This run uses the IHP SG13G2 PDK with a modified .lib file. The gates' delay, capacitance and power values were changed, so the results differ from those of the original IHP SG13G2. The other PDK files (.lef, .gds, wire RC) are unchanged.

--- src/rtl/phase_step_sweep_controller_if.sv ---
// phase_step_sweep_controller_if: control, config and output bundle of the sweep controller
// master: drives start/abort/config, observes phase_step, point_index and strobes
// slave:  the controller side
interface phase_step_sweep_controller_if #(
  parameter int PHASE_STEP_WIDTH = 32,
  parameter int DWELL_WIDTH      = 24,
  parameter int POINT_WIDTH      = 16
);
  logic                        start;
  logic                        abort;
  logic [PHASE_STEP_WIDTH-1:0] start_step;
  logic [PHASE_STEP_WIDTH-1:0] step_increment;
  logic [POINT_WIDTH-1:0]      step_count;
  logic [DWELL_WIDTH-1:0]      dwell_cycles;
  logic [PHASE_STEP_WIDTH-1:0] phase_step;
  logic [POINT_WIDTH-1:0]      point_index;
  logic                        sweep_active;
  logic                        point_done;
  logic                        sweep_done;
  modport master (
    output start, abort, start_step, step_increment, step_count, dwell_cycles,
    input  phase_step, point_index, sweep_active, point_done, sweep_done
  );
  modport slave (
    input  start, abort, start_step, step_increment, step_count, dwell_cycles,
    output phase_step, point_index, sweep_active, point_done, sweep_done
  );
endinterface

--- src/rtl/phase_step_sweep_controller.sv ---
// phase_step_sweep_controller: steps the sine generator's phase_step through a programmed frequency list
// Ports: clock, reset_n (sync, active-low); bus (slave) carries start/abort, the sweep config
// and the phase_step/point_index/sweep_active/point_done/sweep_done outputs.
// Build option SWEEP_REPEAT_EN: restart from the first point instead of finishing.
module phase_step_sweep_controller #(
  parameter int PHASE_STEP_WIDTH = 32,
  parameter int DWELL_WIDTH      = 24,
  parameter int POINT_WIDTH      = 16
) (
  input logic clock,
  input logic reset_n,
  phase_step_sweep_controller_if.slave bus
);
  typedef enum logic [1:0] {IDLE, DWELL, DONE} state_t;
  state_t                      state_q, state_d;
  logic [PHASE_STEP_WIDTH-1:0] phase_q, phase_d, inc_q, inc_d;
  logic [POINT_WIDTH-1:0]      idx_q, idx_d, count_q, count_d;
  logic [DWELL_WIDTH-1:0]      cnt_q, cnt_d, dwell_q, dwell_d;
  logic                        pd, last;
`ifdef SWEEP_REPEAT_EN
  logic [PHASE_STEP_WIDTH-1:0] first_q, first_d;
  logic                        rep_q, rep_d;
`endif
  assign pd   = state_q == DWELL && cnt_q == dwell_q - DWELL_WIDTH'(1);
  assign last = idx_q == count_q - POINT_WIDTH'(1);
  always_ff @(posedge clock) begin
    if (!reset_n) begin
      state_q <= IDLE;
      phase_q <= '0;
      inc_q   <= '0;
      idx_q   <= '0;
      count_q <= '0;
      cnt_q   <= '0;
      dwell_q <= '0;
`ifdef SWEEP_REPEAT_EN
      first_q <= '0;
      rep_q   <= 1'b0;
`endif
    end else begin
      state_q <= state_d;
      phase_q <= phase_d;
      inc_q   <= inc_d;
      idx_q   <= idx_d;
      count_q <= count_d;
      cnt_q   <= cnt_d;
      dwell_q <= dwell_d;
`ifdef SWEEP_REPEAT_EN
      first_q <= first_d;
      rep_q   <= rep_d;
`endif
    end
  end
  always_comb begin
    state_d = state_q;
    phase_d = phase_q;
    inc_d   = inc_q;
    idx_d   = idx_q;
    count_d = count_q;
    cnt_d   = cnt_q;
    dwell_d = dwell_q;
`ifdef SWEEP_REPEAT_EN
    first_d = first_q;
    rep_d   = 1'b0;
`endif
    if (bus.abort) begin
      state_d = IDLE;
      phase_d = '0;
      idx_d   = '0;
      cnt_d   = '0;
    end else begin
      case (state_q)
        IDLE: if (bus.start && bus.step_count != '0) begin
          state_d = DWELL;
          phase_d = bus.start_step;
          inc_d   = bus.step_increment;
          count_d = bus.step_count;
          dwell_d = bus.dwell_cycles == '0 ? DWELL_WIDTH'(1) : bus.dwell_cycles;
          idx_d   = '0;
          cnt_d   = '0;
`ifdef SWEEP_REPEAT_EN
          first_d = bus.start_step;
`endif
        end
        DWELL: if (pd && last) begin
`ifdef SWEEP_REPEAT_EN
          phase_d = first_q;
          idx_d   = '0;
          cnt_d   = '0;
          rep_d   = 1'b1;
`else
          state_d = DONE;
          phase_d = '0;
`endif
        end else if (pd) begin
          cnt_d   = '0;
          idx_d   = idx_q + POINT_WIDTH'(1);
          phase_d = phase_q + inc_q;
        end else begin
          cnt_d   = cnt_q + DWELL_WIDTH'(1);
        end
        default: state_d = IDLE;
      endcase
    end
  end
  assign bus.phase_step   = phase_q;
  assign bus.point_index  = idx_q;
  assign bus.sweep_active = state_q == DWELL;
  assign bus.point_done   = pd;
`ifdef SWEEP_REPEAT_EN
  assign bus.sweep_done   = rep_q;
`else
  assign bus.sweep_done   = state_q == DONE;
`endif
endmodule
--- src/flat_wrapper.sv ---
// flat-port wrapper written by rule: the top's interface ports become plain ports
module phase_step_sweep_controller_flat 
#(
  parameter int PHASE_STEP_WIDTH = 32,
  parameter int DWELL_WIDTH      = 24,
  parameter int POINT_WIDTH      = 16
)
  (clock, reset_n, bus_start, bus_abort, bus_start_step, bus_step_increment, bus_step_count, bus_dwell_cycles, bus_phase_step, bus_point_index, bus_sweep_active, bus_point_done, bus_sweep_done);
  phase_step_sweep_controller_if #(.PHASE_STEP_WIDTH(PHASE_STEP_WIDTH), .DWELL_WIDTH(DWELL_WIDTH), .POINT_WIDTH(POINT_WIDTH)) bus_i ();
  input logic clock;
  input logic reset_n;
  input wire logic [$bits(bus_i.start)-1:0] bus_start;
  input wire logic [$bits(bus_i.abort)-1:0] bus_abort;
  input wire logic [$bits(bus_i.start_step)-1:0] bus_start_step;
  input wire logic [$bits(bus_i.step_increment)-1:0] bus_step_increment;
  input wire logic [$bits(bus_i.step_count)-1:0] bus_step_count;
  input wire logic [$bits(bus_i.dwell_cycles)-1:0] bus_dwell_cycles;
  output wire logic [$bits(bus_i.phase_step)-1:0] bus_phase_step;
  output wire logic [$bits(bus_i.point_index)-1:0] bus_point_index;
  output wire logic [$bits(bus_i.sweep_active)-1:0] bus_sweep_active;
  output wire logic [$bits(bus_i.point_done)-1:0] bus_point_done;
  output wire logic [$bits(bus_i.sweep_done)-1:0] bus_sweep_done;
  assign bus_i.start = bus_start;
  assign bus_i.abort = bus_abort;
  assign bus_i.start_step = bus_start_step;
  assign bus_i.step_increment = bus_step_increment;
  assign bus_i.step_count = bus_step_count;
  assign bus_i.dwell_cycles = bus_dwell_cycles;
  assign bus_phase_step = bus_i.phase_step;
  assign bus_point_index = bus_i.point_index;
  assign bus_sweep_active = bus_i.sweep_active;
  assign bus_point_done = bus_i.point_done;
  assign bus_sweep_done = bus_i.sweep_done;
  phase_step_sweep_controller #(.PHASE_STEP_WIDTH(PHASE_STEP_WIDTH), .DWELL_WIDTH(DWELL_WIDTH), .POINT_WIDTH(POINT_WIDTH)) u_core (.clock(clock), .reset_n(reset_n), .bus(bus_i));
endmodule
--- config.mk ---
export PLATFORM = ihp-sg13g2
export DESIGN_NAME = phase_step_sweep_controller_flat
export DESIGN_NICKNAME = d
export VERILOG_FILES = /design/src/rtl/phase_step_sweep_controller_if.sv /design/src/rtl/phase_step_sweep_controller.sv /design/src/flat_wrapper.sv
export SDC_FILE = /design/constraint.sdc
export NUM_CORES = 1
export LEC_CHECK = 0
export ABC_AREA = 1
export BUFFER_PORTS_ARGS = -buffer_cell sg13g2_buf_2
export CAP_MARGIN = 10
export CORE_MARGIN = 20
export CORE_UTILIZATION = 40
export DETAILED_ROUTE_END_ITERATION = 12
export GPL_TIMING_DRIVEN = 0
export LIB_FILES = /design/modified/sg13g2_stdcell_typ_1p20V_25C.lib
export PLACE_DENSITY = 0.67
export SLEW_MARGIN = 20
export SYNTH_ARGS = -nofsm -noshare
export SYNTH_HDL_FRONTEND = slang
export SYNTH_SLANG_ARGS = --single-unit
export TNS_END_PERCENT = 30
--- constraint.sdc ---
create_clock -name clock -period 5.4 [get_ports clock]
set_clock_uncertainty 0.15 [all_clocks]
set_input_delay 1.08 -clock clock [delete_from_list [all_inputs] [get_ports clock]]
set_output_delay 1.08 -clock clock [all_outputs]
set_load 0.01 [all_outputs]
--- ihp-sg13g2_excerpts/config.mk ---
# Excerpt of ihp-sg13g2/config.mk
# A value set with ?= is a default, which the design's own settings replace.
export DONT_USE_CELLS += \
sg13g2_lgcp_1 \
sg13g2_sighold \
sg13g2_slgcp_1 \
sg13g2_dfrbp_2
export IO_PLACER_V ?= Metal2
export IO_PLACER_H ?= Metal3
export CORE_MARGIN ?= 17.5
export PLACE_DENSITY ?= 0.65
export MIN_ROUTING_LAYER    ?= Metal2
export MAX_ROUTING_LAYER    ?= Metal5
--- ihp-sg13g2_excerpts/tech.lef ---
# Excerpt of ihp-sg13g2/lef/sg13g2_tech.lef
LAYER Metal1
  TYPE ROUTING ;
  DIRECTION HORIZONTAL ;
  PITCH 0.42 ;
  WIDTH 0.16 ;
END Metal1
LAYER Metal2
  TYPE ROUTING ;
  DIRECTION VERTICAL ;
  PITCH 0.48 ;
  WIDTH 0.20 ;
END Metal2
LAYER Metal3
  TYPE ROUTING ;
  DIRECTION HORIZONTAL ;
  PITCH 0.42 ;
  WIDTH 0.20 ;
END Metal3
LAYER Metal4
  TYPE ROUTING ;
  DIRECTION VERTICAL ;
  PITCH 0.48 ;
  WIDTH 0.20 ;
END Metal4
LAYER Metal5
  TYPE ROUTING ;
  DIRECTION HORIZONTAL ;
  PITCH 0.42 ;
  WIDTH 0.20 ;
END Metal5
# Excerpt of ihp-sg13g2/lef/sg13g2_stdcell.lef
SITE CoreSite
  CLASS CORE ;
  SIZE 0.48 BY 3.78 ;
END CoreSite
--- ihp-sg13g2_excerpts/setRC.tcl ---
# Excerpt of ihp-sg13g2/setRC.tcl
# kohm/um and pF/um, for estimates until the routed wires are extracted.
set_layer_rc -layer Metal2 -resistance 2.53519E-03 -capacitance 1.69121E-04
set_layer_rc -layer Metal3 -resistance 1.54329E-03 -capacitance 1.82832E-04
set_layer_rc -layer Metal4 -resistance 6.31424E-04 -capacitance 1.66454E-04
set_layer_rc -layer Metal5 -resistance 6.84051E-04 -capacitance 8.57431E-05
set_wire_rc -signal -resistance 2.07259E-03 -capacitance 1.73072E-04
set_wire_rc -clock -resistance 2.48603E-03 -capacitance 1.44812E-04
--- ihp-sg13g2_excerpts/modified/cells.lib ---
/* modified .lib (not the original values) */
/* Excerpt of the modified library that the flow read. It holds, for a selection of cell families,
   the type with the most instances after synthesis of run 1. Some cells of the worst setup path
   after layout of run 1 are included. Some of that path's arcs have their delay table, with only
   the index points near the path's slews and loads. Where several tables fit an arc's edges, the
   slowest sets its delay; tables that set no delay on this path are left out. Further tables are
   examples, with their first few index points only. Everything else is left out. */
/* /design/modified/sg13g2_stdcell_typ_1p20V_25C.lib (modified) */
library (sg13g2_stdcell_typ_1p20V_25C) {
  delay_model : table_lookup;
  capacitive_load_unit (1,pf);
  leakage_power_unit : "1pW";
  time_unit : "1ns";
  voltage_unit : "1V";
  nom_voltage : 1.2;
  power_lut_template (POWER_7x7ds1) {
    variable_1 : input_transition_time;
    variable_2 : total_output_net_capacitance;
  }
  lu_table_template (TIMING_DELAY_7x7ds1) {
    variable_1 : input_net_transition;
    variable_2 : total_output_net_capacitance;
  }
  power_lut_template (passive_POWER_7x1ds1) {
    variable_1 : input_transition_time;
  }
  cell (sg13g2_a21oi_1) {
    area : 9.072;
    cell_leakage_power : 92.7264;
    pin (Y) {
      direction : "output";
      function : "!((A1*A2)+B1)";
      timing () {
        related_pin : "A1";
        timing_sense : negative_unate;
        timing_type : combinational;
        cell_rise (TIMING_DELAY_7x7ds1) {
          index_1 ("0.0186, 0.0966, 0.174");
          index_2 ("0.001, 0.0234");
          values ( \
            "0.0394046, 0.150111", \
            "0.0610242, 0.177376", \
            "0.0728587, 0.2003" \
          );
        }
      }
    }
    pin (A1) {
      direction : "input";
      capacitance : 0.0022303;
    }
    pin (A2) {
      direction : "input";
      capacitance : 0.00225662;
    }
    pin (B1) {
      direction : "input";
      capacitance : 0.00212993;
    }
  }
  cell (sg13g2_and3_1) {
    area : 12.7008;
    cell_leakage_power : 178.928;
    pin (X) {
      direction : "output";
      function : "(A*B*C)";
      timing () {
        related_pin : "A";
        timing_sense : positive_unate;
        timing_type : combinational;
        cell_rise (TIMING_DELAY_7x7ds1) {
          index_1 ("0.0186, 0.0966");
          index_2 ("0.001, 0.0234, 0.039");
          values ( \
            "0.0997894, 0.183714, 0.232513", \
            "0.135087, 0.219578, 0.268697" \
          );
        }
      }
    }
    pin (A) {
      direction : "input";
      capacitance : 0.00253572;
    }
    pin (B) {
      direction : "input";
      capacitance : 0.00251441;
    }
    pin (C) {
      direction : "input";
      capacitance : 0.00252248;
    }
  }
  cell (sg13g2_buf_1) {
    area : 7.2576;
    cell_leakage_power : 129.071;
    pin (X) {
      direction : "output";
      function : "A";
      timing () {
        related_pin : "A";
        timing_sense : positive_unate;
        timing_type : combinational;
        cell_fall (TIMING_DELAY_7x7ds1) {
          index_1 ("0.0186, 0.0966, 0.174");
          index_2 ("0.001, 0.0234");
          values ( \
            "0.030565, 0.0625768", \
            "0.0495792, 0.0824389", \
            "0.0611442, 0.0948091" \
          );
        }
      }
    }
    pin (A) {
      direction : "input";
      capacitance : 0.00178808;
    }
  }
  cell (sg13g2_dfrbpq_1) {
    area : 48.9888;
    cell_leakage_power : 423.728;
    pin (Q) {
      direction : "output";
      function : "IQ";
      timing () {
        related_pin : "CLK";
        timing_sense : non_unate;
        timing_type : rising_edge;
        cell_fall (TIMING_DELAY_7x7ds1) {
          index_1 ("0.0186, 0.0966, 0.174");
          index_2 ("0.001, 0.0234");
          values ( \
            "0.100285, 0.135927", \
            "0.124731, 0.160454", \
            "0.141165, 0.17687" \
          );
        }
      }
    }
    pin (CLK) {
      direction : "input";
      capacitance : 0.00221574;
      internal_power () {
        rise_power (passive_POWER_7x1ds1) {
          index_1 ("0.0186, 0.0966, 0.174");
          values ( \
            "0.0119305, 0.0115133, 0.0115419" \
          );
        }
      }
    }
    pin (D) {
      direction : "input";
      capacitance : 0.0011357;
    }
    pin (RESET_B) {
      direction : "input";
      capacitance : 0.00406933;
    }
    ff (IQ,IQN) {
      clear : "RESET_B'";
      clocked_on : "CLK";
      next_state : "D";
    }
  }
  cell (sg13g2_inv_1) {
    area : 5.4432;
    cell_leakage_power : 70.5636;
    pin (Y) {
      direction : "output";
      function : "!(A)";
      internal_power () {
        related_pin : "A";
        rise_power (POWER_7x7ds1) {
          index_1 ("0.0186, 0.0966");
          index_2 ("0.001, 0.0234");
          values ( \
            "0.00162466, 0.00208921", \
            "0.00162417, 0.00183061" \
          );
        }
      }
    }
    pin (A) {
      direction : "input";
      capacitance : 0.0026954;
    }
  }
  cell (sg13g2_inv_2) {
    area : 7.2576;
    pin (Y) {
      direction : "output";
      function : "!(A)";
      timing () {
        related_pin : "A";
        timing_sense : negative_unate;
        timing_type : combinational;
        cell_rise (TIMING_DELAY_7x7ds1) {
          index_1 ("0.0186, 0.0966, 0.174");
          index_2 ("0.001, 0.0468");
          values ( \
            "0.0132325, 0.0623836", \
            "0.024911, 0.0937698", \
            "0.0305816, 0.118478" \
          );
        }
      }
    }
    pin (A) {
      direction : "input";
      capacitance : 0.00533439;
    }
  }
  cell (sg13g2_nand2_1) {
    area : 7.2576;
    cell_leakage_power : 125.931;
    pin (Y) {
      direction : "output";
      function : "!(A*B)";
    }
    pin (A) {
      direction : "input";
      capacitance : 0.00216445;
    }
    pin (B) {
      direction : "input";
      capacitance : 0.00223359;
    }
  }
  cell (sg13g2_nand2b_1) {
    area : 9.072;
    pin (Y) {
      direction : "output";
      function : "!(!A_N*B)";
      timing () {
        related_pin : "A_N";
        timing_sense : positive_unate;
        timing_type : combinational;
        cell_fall (TIMING_DELAY_7x7ds1) {
          index_1 ("0.0186, 0.0966, 0.174");
          index_2 ("0.001, 0.0234, 0.039");
          values ( \
            "0.0582648, 0.147578, 0.207171", \
            "0.088218, 0.178083, 0.23782", \
            "0.106801, 0.196942, 0.256681" \
          );
        }
      }
    }
    pin (A_N) {
      direction : "input";
      capacitance : 0.00168163;
    }
    pin (B) {
      direction : "input";
      capacitance : 0.00226903;
    }
  }
  cell (sg13g2_nor2_1) {
    area : 7.2576;
    cell_leakage_power : 84.582;
    pin (Y) {
      direction : "output";
      function : "!(A+B)";
    }
    pin (A) {
      direction : "input";
      capacitance : 0.0022197;
    }
    pin (B) {
      direction : "input";
      capacitance : 0.00213091;
    }
  }
  cell (sg13g2_nor2_2) {
    area : 10.8864;
    pin (Y) {
      direction : "output";
      function : "!(A+B)";
      timing () {
        related_pin : "B";
        timing_sense : negative_unate;
        timing_type : combinational;
        cell_rise (TIMING_DELAY_7x7ds1) {
          index_1 ("0.0186, 0.0966");
          index_2 ("0.001, 0.0234");
          values ( \
            "0.0347882, 0.111235", \
            "0.0577751, 0.149231" \
          );
        }
      }
    }
    pin (A) {
      direction : "input";
      capacitance : 0.00423642;
    }
    pin (B) {
      direction : "input";
      capacitance : 0.00409115;
    }
  }
  cell (sg13g2_o21ai_1) {
    area : 9.072;
    cell_leakage_power : 144.37;
    pin (Y) {
      direction : "output";
      function : "!((A1+A2)*B1)";
      timing () {
        related_pin : "A1";
        timing_sense : negative_unate;
        timing_type : combinational;
        cell_rise (TIMING_DELAY_7x7ds1) {
          index_1 ("0.0186, 0.0966, 0.174");
          index_2 ("0.001, 0.0234");
          values ( \
            "0.0494627, 0.165484", \
            "0.0705577, 0.189464", \
            "0.0842742, 0.209986" \
          );
        }
      }
      internal_power () {
        related_pin : "B1";
        rise_power (POWER_7x7ds1) {
          index_1 ("0.0186, 0.0966");
          index_2 ("0.001, 0.0234");
          values ( \
            "0.00146722, 0.00191215", \
            "0.00133435, 0.00170767" \
          );
        }
      }
    }
    pin (A1) {
      direction : "input";
      capacitance : 0.00313554;
    }
    pin (A2) {
      direction : "input";
      capacitance : 0.00310676;
    }
    pin (B1) {
      direction : "input";
      capacitance : 0.00298496;
    }
  }
  cell (sg13g2_or2_1) {
    area : 9.072;
    cell_leakage_power : 121.789;
    pin (X) {
      direction : "output";
      function : "(A+B)";
      timing () {
        related_pin : "B";
        timing_sense : positive_unate;
        timing_type : combinational;
        cell_fall (TIMING_DELAY_7x7ds1) {
          index_1 ("0.0186, 0.0966");
          index_2 ("0.001, 0.0234, 0.039");
          values ( \
            "0.0636521, 0.111588, 0.138122", \
            "0.087303, 0.13588, 0.162653" \
          );
        }
      }
    }
    pin (A) {
      direction : "input";
      capacitance : 0.00175281;
    }
    pin (B) {
      direction : "input";
      capacitance : 0.00163096;
    }
  }
  cell (sg13g2_tiehi) {
    area : 7.2576;
    cell_leakage_power : 60.9694;
    pin (L_HI) {
      direction : "output";
      function : "1";
    }
  }
  cell (sg13g2_xnor2_1) {
    area : 14.5152;
    cell_leakage_power : 196.715;
    pin (Y) {
      direction : "output";
      function : "!(A^B)";
      timing () {
        related_pin : "B";
        timing_sense : positive_unate;
        timing_type : combinational;
        when : "A";
        cell_fall (TIMING_DELAY_7x7ds1) {
          index_1 ("0.0186, 0.0966, 0.174");
          index_2 ("0.001, 0.0234");
          values ( \
            "0.0633071, 0.143607", \
            "0.091483, 0.173906", \
            "0.109778, 0.19322" \
          );
        }
      }
      timing () {
        related_pin : "B";
        timing_sense : non_unate;
        timing_type : combinational;
        cell_fall (TIMING_DELAY_7x7ds1) {
          index_1 ("0.0186, 0.0966");
          index_2 ("0.001, 0.0234");
          values ( \
            "0.036713, 0.120601", \
            "0.0594269, 0.152739" \
          );
        }
      }
    }
    pin (A) {
      direction : "input";
      capacitance : 0.00477852;
    }
    pin (B) {
      direction : "input";
      capacitance : 0.00432506;
    }
  }
}
# results with the modified .lib
**The excerpt's cells in the synthesized netlist of run 1**

Instances and area:

| cell | number | area (µm²) |
|---|---|---|
| inv_1 | 234 | 1273.7 |
| o21ai_1 | 152 | 1378.9 |
| dfrbpq_1 | 146 | 7152.4 |
| nand2_1 | 146 | 1059.6 |
| a21oi_1 | 129 | 1170.3 |
| xnor2_1 | 83 | 1204.8 |
| nor2_1 | 52 | 377.4 |
| buf_1 | 45 | 326.6 |
| nand2b_1 | 25 | 226.8 |
| nor2_2 | 12 | 130.6 |
| inv_2 | 5 | 36.3 |
| or2_1 | 3 | 27.2 |
| and3_1 | 2 | 25.4 |
| tiehi | 1 | 7.3 |
| types not in the excerpt (20) | 200 | 2195.2 |
| all cells | 1235 | 16592.4 |

**Worst setup path after layout of run 1, arc by arc**

Loads are pin plus wire capacitance. Wire resistance can move a delay away from a plain table lookup.

- Kind: reg-to-output
- Launch clock arrival: 0.1811 ns

Arc by arc:

| cell | timing arc | edges | input wire delay (ns) | slew at the input (ns) | fanout | output load (pF) | arc delay (ns) |
|---|---|---|---|---|---|---|---|
| dfrbpq_1 | CLK->Q | rise->fall | 0.0000 | 0.0123 | 1 | 0.0046 | 0.1040 |
| buf_4 | A->X | fall->fall | 0.0000 | 0.0156 | 5 | 0.0167 | 0.0416 |
| or3_1 | A->X | fall->fall | 0.0001 | 0.0156 | 1 | 0.0026 | 0.1016 |
| buf_2 | A->X | fall->fall | 0.0000 | 0.0243 | 3 | 0.0108 | 0.0446 |
| nand2b_1 | A_N->Y | fall->fall | 0.0001 | 0.0169 | 2 | 0.0076 | 0.0838 |
| or2_1 | B->X | fall->fall | 0.0001 | 0.0522 | 1 | 0.0036 | 0.0794 |
| buf_1 | A->X | fall->fall | 0.0000 | 0.0219 | 3 | 0.0148 | 0.0510 |
| nor3_2 | C->Y | fall->rise | 0.0002 | 0.0315 | 2 | 0.0120 | 0.1122 |
| nand2_2 | A->Y | rise->fall | 0.0001 | 0.1208 | 2 | 0.0106 | 0.0736 |
| nor2_2 | B->Y | fall->rise | 0.0001 | 0.0541 | 2 | 0.0085 | 0.0730 |
| inv_1 | A->Y | rise->fall | 0.0000 | 0.0633 | 1 | 0.0044 | 0.0307 |
| nor2_2 | B->Y | fall->rise | 0.0000 | 0.0205 | 2 | 0.0084 | 0.0606 |
| (+8 left out) | n/a | n/a | n/a | n/a | n/a | n/a | n/a |
| nand2b_2 | B->Y | rise->fall | 0.0001 | 0.1153 | 2 | 0.0188 | 0.0937 |
| nor2_2 | B->Y | fall->rise | 0.0005 | 0.0749 | 2 | 0.0105 | 0.0885 |
| nand2b_2 | B->Y | rise->fall | 0.0001 | 0.0754 | 2 | 0.0106 | 0.0624 |
| nor2_2 | B->Y | fall->rise | 0.0001 | 0.0479 | 2 | 0.0100 | 0.0765 |
| nand2b_2 | B->Y | rise->fall | 0.0001 | 0.0687 | 3 | 0.0132 | 0.0665 |
| nor2_1 | B->Y | fall->rise | 0.0000 | 0.0536 | 1 | 0.0053 | 0.0810 |
| xnor2_1 | B->Y | rise->fall | 0.0000 | 0.0738 | 1 | 0.0072 | 0.0780 |
| xnor2_1 | B->Y | fall->fall | 0.0001 | 0.0551 | 1 | 0.0044 | 0.0887 |
| nor3_1 | C->Y | fall->rise | 0.0000 | 0.0416 | 1 | 0.0052 | 0.1126 |
| nand2_2 | B->Y | rise->fall | 0.0000 | 0.1175 | 2 | 0.0154 | 0.0909 |
| inv_2 | A->Y | fall->rise | 0.0003 | 0.0602 | 3 | 0.0111 | 0.0325 |
| buf_2 | A->X | rise->rise | 0.0001 | 0.0266 | 1 | 0.0234 | 0.0543 |

- Arrival time: 2.3997 ns
- Data required time: 4.1700 ns
- Path slack: 1.7703 ns

# results with the modified .lib
==> impl_metrics.ini, run 1 <==
[grt]
antenna_found_initial = 0
track_usage_pct = 8.749
grt_pass1_wl_mm = 59.15
grt_pass1_vias = 9001
overflow = 0
grt_start_max_net_pins = 17

[yosys]
yosysSeqAreaShare_pct = 43.11
synthFlopType = dfrbpq_1
ys_types = 34
ys_ff_latch = 146
yosysTopAreaCellShare_pct = 43.11
synth_area_leaders = dfrbpq_1 (43%), o21ai_1 (8.3%), inv_1 (7.7%)
avgSynthCellArea_sq_um = 13.44
synth_top_cell_by_area = dfrbpq_1
synth_area_sq_um = 16590
netlist_instances = 1235
ys_warn_count = 1

[final_layout]
layout_common_cells = inv_1 (234), buf_2 (178), o21ai_1 (152)
area_growth_pct = 26.99
final_area_sq_um = 21070
fin_nets = 1747
final_common_cell = inv_1
diodes = 0
fill_cells = 2436
drive_gt1_share_pct = 16.90

[worst_setup_path]
crit_fanout = 5
cp-endpoint = bus_point_done
crit_top_cell = nor2_2
crit_type = reg -> out
r2r_cells = 41
start_kind = register
cp_slowest_cell = nor3_2
cp-end-kind = output pin
timing.rr.start = u_core.dwell_q[0]
worstPathRequired_ns = 4.17
critPathMaxStageDelay_ns = 0.11
reg2reg_slack_ns = 2.25
r2r_end = u_core.bus.phase_step[12]
startpoint = u_core.dwell_q[0]
worstPathArrival_ns = 2.40

[timing]
min_period_ns = 3.630
slew-limit-headroom_pct = 77.24
slew_violations = 0
setup_tns_ns = 0
timing.fmax_mhz = 275.5
drv_fanout = 1
setup_viol = 0
rsz0062_at_grt = no
period_share_pct = 67.22
hold_viol = 0
tightest_slew_ns = 0.5706

[die]
die_w_um = 243.7
core-area_sq_um = 40680
rows = 53
start_util_pct = 40.79
fp.dieH_um = 243.7
ios = 159
well_tap_count = 0
dieArea_sq_um = 59380

[clock_tree]
path_clk_slew_ns = 0.01
cts_tree = built
clk_latency_ns = 0.18
cts_hold_buf = 0
cts_buffers = 49
postCtsSetupRepairBufs = 0
cts_repair_resize_count = 0
cts_root_buffer = buf_8
htreeDepth = 5
numClockSinks = 146
clockBufferDepth = 3

[run_status]
failed_checks = max-fanout violations
outcome = finished, violations left

[worst_hold_path]
hold_path.class = reg -> reg

[routing]
antenna_left = 0
dr.pass1.iters = 5
vias = 8670
wl_per_cell_um = 23.75
drt_wl_total_mm = 39.21
drtIter0Drc = 331
drc_errors = 0
viasPerCell = 5.251

[power_and_ir_drop]
max-vdd-ir-drop_mv = 4.135
p_leak_nw = 1397
p_per_area_nw_per_um2 = 159.0
power_mw = 3.350

[placement]
place.gp.congestion = 0.5312
dp_hpwl_mm = 32.27
placed_cell_area_sq_um = 19440
port_buffers = 157

[job]
max-cap-violations = 0
worst max-delay path: cells and delay by family, from the launching register on:
kind          cells  cell delay, ns
simple gates     19            1.54
buf+inv          10            0.38
xor+xnor          2            0.17
flops             1            0.10
through the flow:
step | setup WS (ns) | hold slack (ns) | util [%] | std cells
floorplan | 2.275 | 0.02702 | - | 1380
global placement | 2.024 | 0.03488 | 46.88 | 1537
detailed placement | 1.974 | 0.03876 | 47.79 | 1588
CTS | 1.755 | 0.04168 | 51.80 | 1651
global route | 1.506 | 0.04877 | 51.80 | 1651
finish | 1.770 | 0.04282 | 51.80 | 1651
cells by family after synthesis:
family,synth area share (%)
AOI/OAI and AO/OA,17.47
xor gates and xnor gates,9.011
buffers and inverters,10.56
DFF,43.11
other,0.04374
and+or+nand+nor,19.80
registers in the layout (all words and copies together) (netlist names):
| register | count |
|---|---|
| u_core.bus.phase_step | 32 |
| u_core.bus.point_index | 16 |
| u_core.cnt_q | 24 |
| u_core.count_q | 16 |
| u_core.dwell_q | 24 |
| u_core.inc_q | 32 |
| u_core.state_q | 2 |
synthesized netlist by cell type (12+ instances only):
library cell	count
nand2_2	21
nand3_1	68
buf_1	45
a21oi_1	129
xnor2_1	83
nor2_2	12
nand2b_1	25
nand2_1	146
nor3_1	16
inv_1	234
xor2_1	20
dfrbpq_1	146
o21ai_1	152
nor2_1	52
per-layer routing:
layer | vias to the layer above | GRT usage (%) | routed length, um
Metal1 | 4739 | - | -
Metal2 | 3786 | 20.98 | 20860
Metal3 | 143 | 14.59 | 17520
Metal4 | 2 | 0.06686 | 813
Metal5 | - | 0 | 19
report_power, final:
group,switching [mW],internal (mW),total (mW)
registers,0.0237,1.65,1.67
logic,0.154,0.126,0.280
clock network,0.340,1.05,1.40
area by class of cell:
type | instances | area [sq um] | area share, %
plain buffers | 55 | 442.7 | 2.101
clock buffers | 63 | 1631 | 7.741
inverters | 239 | 1310 | 6.217
multi-input cells | 794 | 7680 | 36.45
flip-flops and latches | 146 | 7152 | 33.94
tie cells | 146 | 1060 | 5.029
repair buffers | 208 | 1794 | 8.516
worst min path at each step:
stage	from	end	slack (ns)	depth (start not counted)
finish	u_core.inc_q[28]	u_core.inc_q[28]	0.04	2
CTS	u_core.inc_q[29]	u_core.inc_q[29]	0.04	2
detailed placement	u_core.inc_q[29]	u_core.inc_q[29]	0.04	2
floorplan	u_core.inc_q[19]	u_core.inc_q[19]	0.03	2
global placement	u_core.inc_q[28]	u_core.inc_q[28]	0.03	2
global route	u_core.inc_q[29]	u_core.inc_q[29]	0.05	2
Power figures use the tool's default switching activity.
==> inputs of run 2 (changes only) <==
--- a/config.mk
+++ b/config.mk
@@ -5,7 +5,7 @@
 export SDC_FILE = /design/constraint.sdc
 export NUM_CORES = 1
 export LEC_CHECK = 0
-export ABC_AREA = 1
+export ABC_AREA = 0
 export BUFFER_PORTS_ARGS = -buffer_cell sg13g2_buf_2
 export CAP_MARGIN = 10
 export CORE_MARGIN = 20
@@ -13,7 +13,7 @@
 export DETAILED_ROUTE_END_ITERATION = 12
 export GPL_TIMING_DRIVEN = 0
 export LIB_FILES = /design/modified/sg13g2_stdcell_typ_1p20V_25C.lib
-export PLACE_DENSITY = 0.67
+export PLACE_DENSITY = 0.66
 export SLEW_MARGIN = 20
 export SYNTH_ARGS = -nofsm -noshare
 export SYNTH_HDL_FRONTEND = slang
==> constraint.sdc (replaced) <==
create_clock -name clock -period 3.4 [get_ports clock]
set_clock_uncertainty 0.15 [all_clocks]
set_input_delay 0.68 -clock clock [delete_from_list [all_inputs] [get_ports clock]]
set_output_delay 0.68 -clock clock [all_outputs]
set_load 0.01 [all_outputs]
# results with the modified .lib
==> impl_metrics.ini, run 2 <==
[placement]
port_buffers = 158
place.gp.congestion = 0.5417
dp_worst_setup_slack_ns = 0.9867
dp_hpwl_mm = 36.93

[timing]
setup_viol = 0
tightest_slew_ns = 0.5794
min_period_ns = 2.585
timing.fmax_mhz = 386.9
rsz0062_at_grt = no
drv_fanout = 1
period_share_pct = 76.03
slew_violations = 0
hold_viol = 0
setup_tns_ns = 0
setup_ws_ns = 0.8151
slew-limit-headroom_pct = 76.89

[yosys]
synth-compound-area-share_pct = 13.09
synth_comb_area_leader = simple AND/OR/NAND/NOR gates
synth_area_sq_um = 18590
synthMuxAreaShare_pct = 8.005
synthFlopType = dfrbpq_1
synth_common_cells = dfrbpq_1 (146), buf_1 (132), and2_1 (101)
yosysSeqAreaShare_pct = 38.48
yosysMostFrequentCell = dfrbpq_1
synth_area_leaders = dfrbpq_1 (38%), mux2_1 (8.0%), buf_1 (5.2%)
synth_xor_area_share_pct = 7.888
synth_top_cell_by_area = dfrbpq_1
ys_ff_latch = 146
ys_types = 37
netlist_instances = 1241
avgSynthCellArea_sq_um = 14.98
yosys.area_share.simple_pct = 24.80
ys_warn_count = 1
yosysTopAreaCellShare_pct = 38.48

[grt]
antenna_found_initial = 0
track_usage_pct = 9.216
grt_pass1_vias = 9655
grt_pass1_wl_mm = 68.71
overflow = 0
grt_start_max_net_pins = 17

[final_layout]
area_growth_pct = 24.06
drive_gt1_share_pct = 15.76
fin_nets = 1752
fin_util_pct = 50.66
final_common_cell = buf_1
layout_common_cells = buf_1 (181), buf_2 (179), dfrbpq_1 (146), tiehi (146), and2_1 (101)
diodes = 0
fill_cells = 2692

[worst_setup_path]
worstPathRequired_ns = 2.57
crit_type = reg -> out
crit_fanout = 8
worstPathArrival_ns = 1.75
cp-end-kind = output pin
start_kind = register

[power_and_ir_drop]
max-vdd-ir-drop_mv = 3.278
power_mw = 5.395
p_per_area_nw_per_um2 = 234.0
p_leak_nw = 1604

[routing]
vias = 9581
drtIter0Drc = 490
viasPerCell = 5.786
wl_per_cell_um = 27.71
dr.pass1.iters = 5
drc_errors = 0
drt_wl_total_mm = 45.89
antenna_left = 0

[die]
dieArea_sq_um = 65310
well_tap_count = 0
start_util_pct = 40.83
die_w_um = 255.6
fp.dieH_um = 255.6
core-area_sq_um = 45520
rows = 56
ios = 159

[clock_tree]
cts_buffers = 49
cts_tree = built
cts_root_buffer = buf_8
postCtsSetupRepairBufs = 0
path_clk_slew_ns = 0.01
numClockSinks = 146
clk_latency_ns = 0.18
cts_hold_buf = 0
cts_repair_resize_count = 0
htreeDepth = 5
clockBufferDepth = 3

[job]
max-cap-violations = 0

[run_status]
outcome = finished, violations left
failed_checks = max-fanout violations

[worst_hold_path]
hold_path.class = reg -> reg
run 2: cell types whose count changed after synthesis, sizes merged, moves of 16 or more:
cell,change
nor3,+16
nand2,-107
mux2,+82
nand3,-32
and2,+100
or2,+17
xnor2,-17
inv,-211
a21oi,-40
buf,+99
nand4,+27
nor2,+17
o21ai,-69
a22oi,+27
run 2: logic make-up (layout without fill, tap and decap cells):
group	Yosys count	in the layout
compound gates	243	243
xor+xnor	101	101
buf+inv	182	452
flops	146	146
mux	82	82
other cells	1	146
simple gates	486	486
run 2: metal layers:
layer   wire (um)  track usage [%]
Metal2      23160            21.76
Metal3      21600            15.67
Metal4       1133          0.03997
Metal5          0                0
run 2: path summary, 6_finish.rpt:
| path | startpoint | depth (start not counted) | slack [ns] | end |
|---|---|---|---|---|
| max | u_core.dwell_q[0] | 14 | 0.82 | bus_point_done |
| min | u_core.cnt_q[23] | 2 | 0.06 | u_core.cnt_q[23] |
| max reg2reg | u_core.dwell_q[0] | 20 | 1.05 | u_core.bus.phase_step[12] |
| min reg2reg | u_core.cnt_q[23] | 2 | 0.06 | u_core.cnt_q[23] |
run 2: report_power, final:
group	switching, mW	internal (mW)
clock network	0.582	1.67
logic	0.257	0.262
registers	0.0210	2.60
total	0.860	4.53
run 2: critical path, cell delays in order, from the launching register on:
cell and delay [ns]:
dfrbpq_1 0.11, buf_8 0.04, nor4_2 0.16, buf_4 0.08, buf_1 0.08, and4_2 0.25, buf_8 0.05, buf_1 0.08
a21oi_2 0.06, nor4_2 0.18, nand4_1 0.15, or4_1 0.18, buf_4 0.05, inv_2 0.04, buf_2 0.06
run 2: through the flow:
stage / std cells / cell area (sq um) / hold WS [ns]
6_report: 1656 / 23060 / 0.05632
5_1_grt: 1656 / 23060 / 0.07531
4_1_cts: 1656 / 23060 / 0.05768
3_5_place_dp: 1593 / 21430 / 0.05481
3_3_place_gp: 1544 / 21070 / 0.05293
2_1_floorplan: 1386 / 19640 / 0.04040
run 2: cell type report:
class	count	area (sq um)	area share, %
timing repair buffer	207	1789	7.758
sequential	146	7152	31.02
inverter	28	154.2	0.6688
buffer	154	1276	5.532
tie	146	1060	4.595
multi-input combinational	912	9997	43.36
clock buffer	63	1631	7.074
==> inputs of run 3 (changes only) <==
--- a/config.mk
+++ b/config.mk
@@ -5,7 +5,7 @@
 export SDC_FILE = /design/constraint.sdc
 export NUM_CORES = 1
 export LEC_CHECK = 0
-export ABC_AREA = 0
+export ABC_AREA = 1
 export BUFFER_PORTS_ARGS = -buffer_cell sg13g2_buf_2
 export CAP_MARGIN = 10
 export CORE_MARGIN = 20
@@ -13,7 +13,7 @@
 export DETAILED_ROUTE_END_ITERATION = 12
 export GPL_TIMING_DRIVEN = 0
 export LIB_FILES = /design/modified/sg13g2_stdcell_typ_1p20V_25C.lib
-export PLACE_DENSITY = 0.66
+export PLACE_DENSITY = 0.67
 export SLEW_MARGIN = 20
 export SYNTH_ARGS = -nofsm -noshare
 export SYNTH_HDL_FRONTEND = slang
==> constraint.sdc (replaced) <==
create_clock -name clock -period 2.67 [get_ports clock]
set_clock_uncertainty 0.15 [all_clocks]
set_input_delay 0.534 -clock clock [delete_from_list [all_inputs] [get_ports clock]]
set_output_delay 0.534 -clock clock [all_outputs]
set_load 0.01 [all_outputs]
# results with the modified .lib
==> impl_metrics.ini, run 3 (synthesis results as in run 1) <==
[die]
well_tap_count = 0
ios = 159
die_w_um = 243.7
start_util_pct = 40.79
core-area_sq_um = 40680
rows = 53
fp.dieH_um = 243.7
dieArea_sq_um = 59380

[worst_hold_path]
min-delay-start = u_core.inc_q[28]
hold_path.class = reg -> reg
hold_end = u_core.inc_q[28]
hold_path_depth = 2

[timing]
hold_viol = 0
slew-limit-headroom_pct = 79.53
setup_viol = 54
rsz0062_at_grt = yes
setup_ws_ns = -0.2723
tightest_slew_ns = 0.5133
drv_fanout = 1
slew_violations = 0
period_share_pct = 110.2
min_period_ns = 2.942
timing.fmax_mhz = 339.9
hold_slack_ns = 0.04049

[routing]
vias = 9437
antenna_left = 0
wl_metal4_mm = 1.779
route.metal3.wl_mm = 18.23
dr.pass1.iters = 5
drtIter0Drc = 476
wl_per_cell_um = 24.05
drt_wl_total_mm = 43.23
viasPerCell = 5.252
drt-metal2-wl_mm = 23.20
drc_errors = 0

[placement]
place.gp.congestion = 0.5312
port_buffers = 157
placed_cell_area_sq_um = 19440
dp.cells = 1588
dp_hpwl_mm = 32.27
dp_worst_setup_slack_ns = -0.4724

[power_and_ir_drop]
clkPwrFrac_pct = 40.3
cellInternalPower_mw = 5.885
power_frac_comb_pct = 11.3
max-vdd-ir-drop_mv = 7.848
p_sw_mw = 1.115
p_leak_nw = 1304
p_per_area_nw_per_um2 = 299.4
p_sw_share_pct = 15.93
power_frac_seq_pct = 48.4

[clock_tree]
path_clk_slew_ns = 0.01
cts_buffers = 49
htreeDepth = 5
cts_root_buffer = buf_8
clk_latency_ns = 0.18
numClockSinks = 146
cts_tree = built
clockBufferDepth = 3

[worst_setup_path]
cp_slowest_cell = nand4_1
crit_fanout = 2
cp-end-kind = output pin
r2r_cells = 41
critPathBufInv = 13
critPathMaxStageDelay_ns = 0.14
worstPathRequired_ns = 1.99
crit_type = reg -> out
r2r_end = u_core.bus.point_index[14]
start_kind = register
worstPathArrival_ns = 2.26
reg2reg_slack_ns = -0.14
timing.rr.start = u_core.dwell_q[2]
cp_top_family = simple AND/OR/NAND/NOR gates
crit_top_cell = buf_1

[run_status]
outcome = finished, violations left
failed_checks = max-fanout violations, negative setup slack

[final_layout]
drive_gt1_share_pct = 22.76
fin_nets = 1893
area_growth_pct = 40.96
fill_cells = 2271
diodes = 0
layout_common_cells = inv_1 (222), buf_1 (207), buf_2 (183)
final_area_sq_um = 23390
final_common_cell = inv_1
finalNonFillerCells = 1797
fin_util_pct = 57.50

[grt]
grt_start_max_net_pins = 17
antenna_found_initial = 0
overflow = 0
track_usage_pct = 9.279
grt_pass1_vias = 9474
grt_pass1_wl_mm = 62.74

[job]
max-cap-violations = 0
==> run 3: cell types whose count changed in the layout (fill, tap and decap cells not counted), moves of 26 or more <==
| cell | change |
|---|---|
| inv_1 | +195 |
| and2_1 | -100 |
| mux2_1 | -82 |
| o21ai_1 | +69 |
| nand2_2 | +57 |
| nand2_1 | +50 |
| nand3_1 | +32 |
| nor2_1 | -32 |
| nor3_1 | -28 |
| a22oi_1 | -27 |
| nand4_1 | -27 |
| buf_1 | +26 |
==> run 3: final cells by class <==
class / count / area, sq um / area share [%]
sequential: 146 / 7167 / 30.64
timing repair buffer: 359 / 3498 / 14.96
buffer: 50 / 645.9 / 2.762
multi-input combinational: 794 / 8038 / 34.37
inverter: 239 / 1350 / 5.771
tie: 146 / 1060 / 4.530
clock buffer: 63 / 1631 / 6.974
==> run 3: power groups by stage <==
| stage | logic, mW | clock network, mW | registers (mW) |
|---|---|---|---|
| final | 0.790 | 2.82 | 3.39 |
| after detailed placement | 0.561 | 0 | 3.40 |
| after global placement | 0.525 | 0 | 3.40 |
| after floorplan | 0.350 | 0 | 3.39 |
| after global routing | 0.870 | 2.95 | 3.40 |
| after CTS | 0.708 | 2.84 | 3.39 |
==> run 3: how the worst max path moves through the flow <==
stage                           start                   endpoint  cells after the start  slack (ns)
CTS                 u_core.dwell_q[2]             bus_point_done                     29       -0.29
detailed placement  u_core.dwell_q[0]  u_core.bus.phase_step[12]                     42       -0.47
global route        u_core.dwell_q[2]             bus_point_done                     30       -0.41
finish              u_core.dwell_q[2]             bus_point_done                     29       -0.27
floorplan           u_core.dwell_q[0]             bus_point_done                     30        0.09
global placement    u_core.dwell_q[0]  u_core.bus.phase_step[25]                     38       -0.19
==> run 3: tightest hold or removal path: stages, from the launching register on <==
cell and delay, ns:
dfrbpq_1 0.11, inv_1 0.02, a21oi_1 0.04
==> run 3: per-layer routing <==
metal | GRT usage [%] | up-vias | part of all wire [%]
Metal5 | 0 | - | 0.032
Metal4 | 0.2749 | 2 | 4.1
Metal3 | 14.76 | 243 | 42
Metal2 | 22.96 | 4157 | 54
Metal1 | - | 5035 | -
==> run 3: what timing repair did <==
action	in CTS	in global routing
hold buffers	0	0
setup buffers	111	60
gates resized for setup	91	114
setup endpoints to repair	70	75
pin swaps	35	73
cloned	0	0
==> run 3: through the flow <==
stage                     setup TNS [ns]  total power, mW
after floorplan                        0            3.740
after global placement            -6.119            3.923
after detailed placement          -15.44            3.962
after CTS                         -1.942            6.937
after global routing              -15.39            7.219
final                             -4.077            7.002
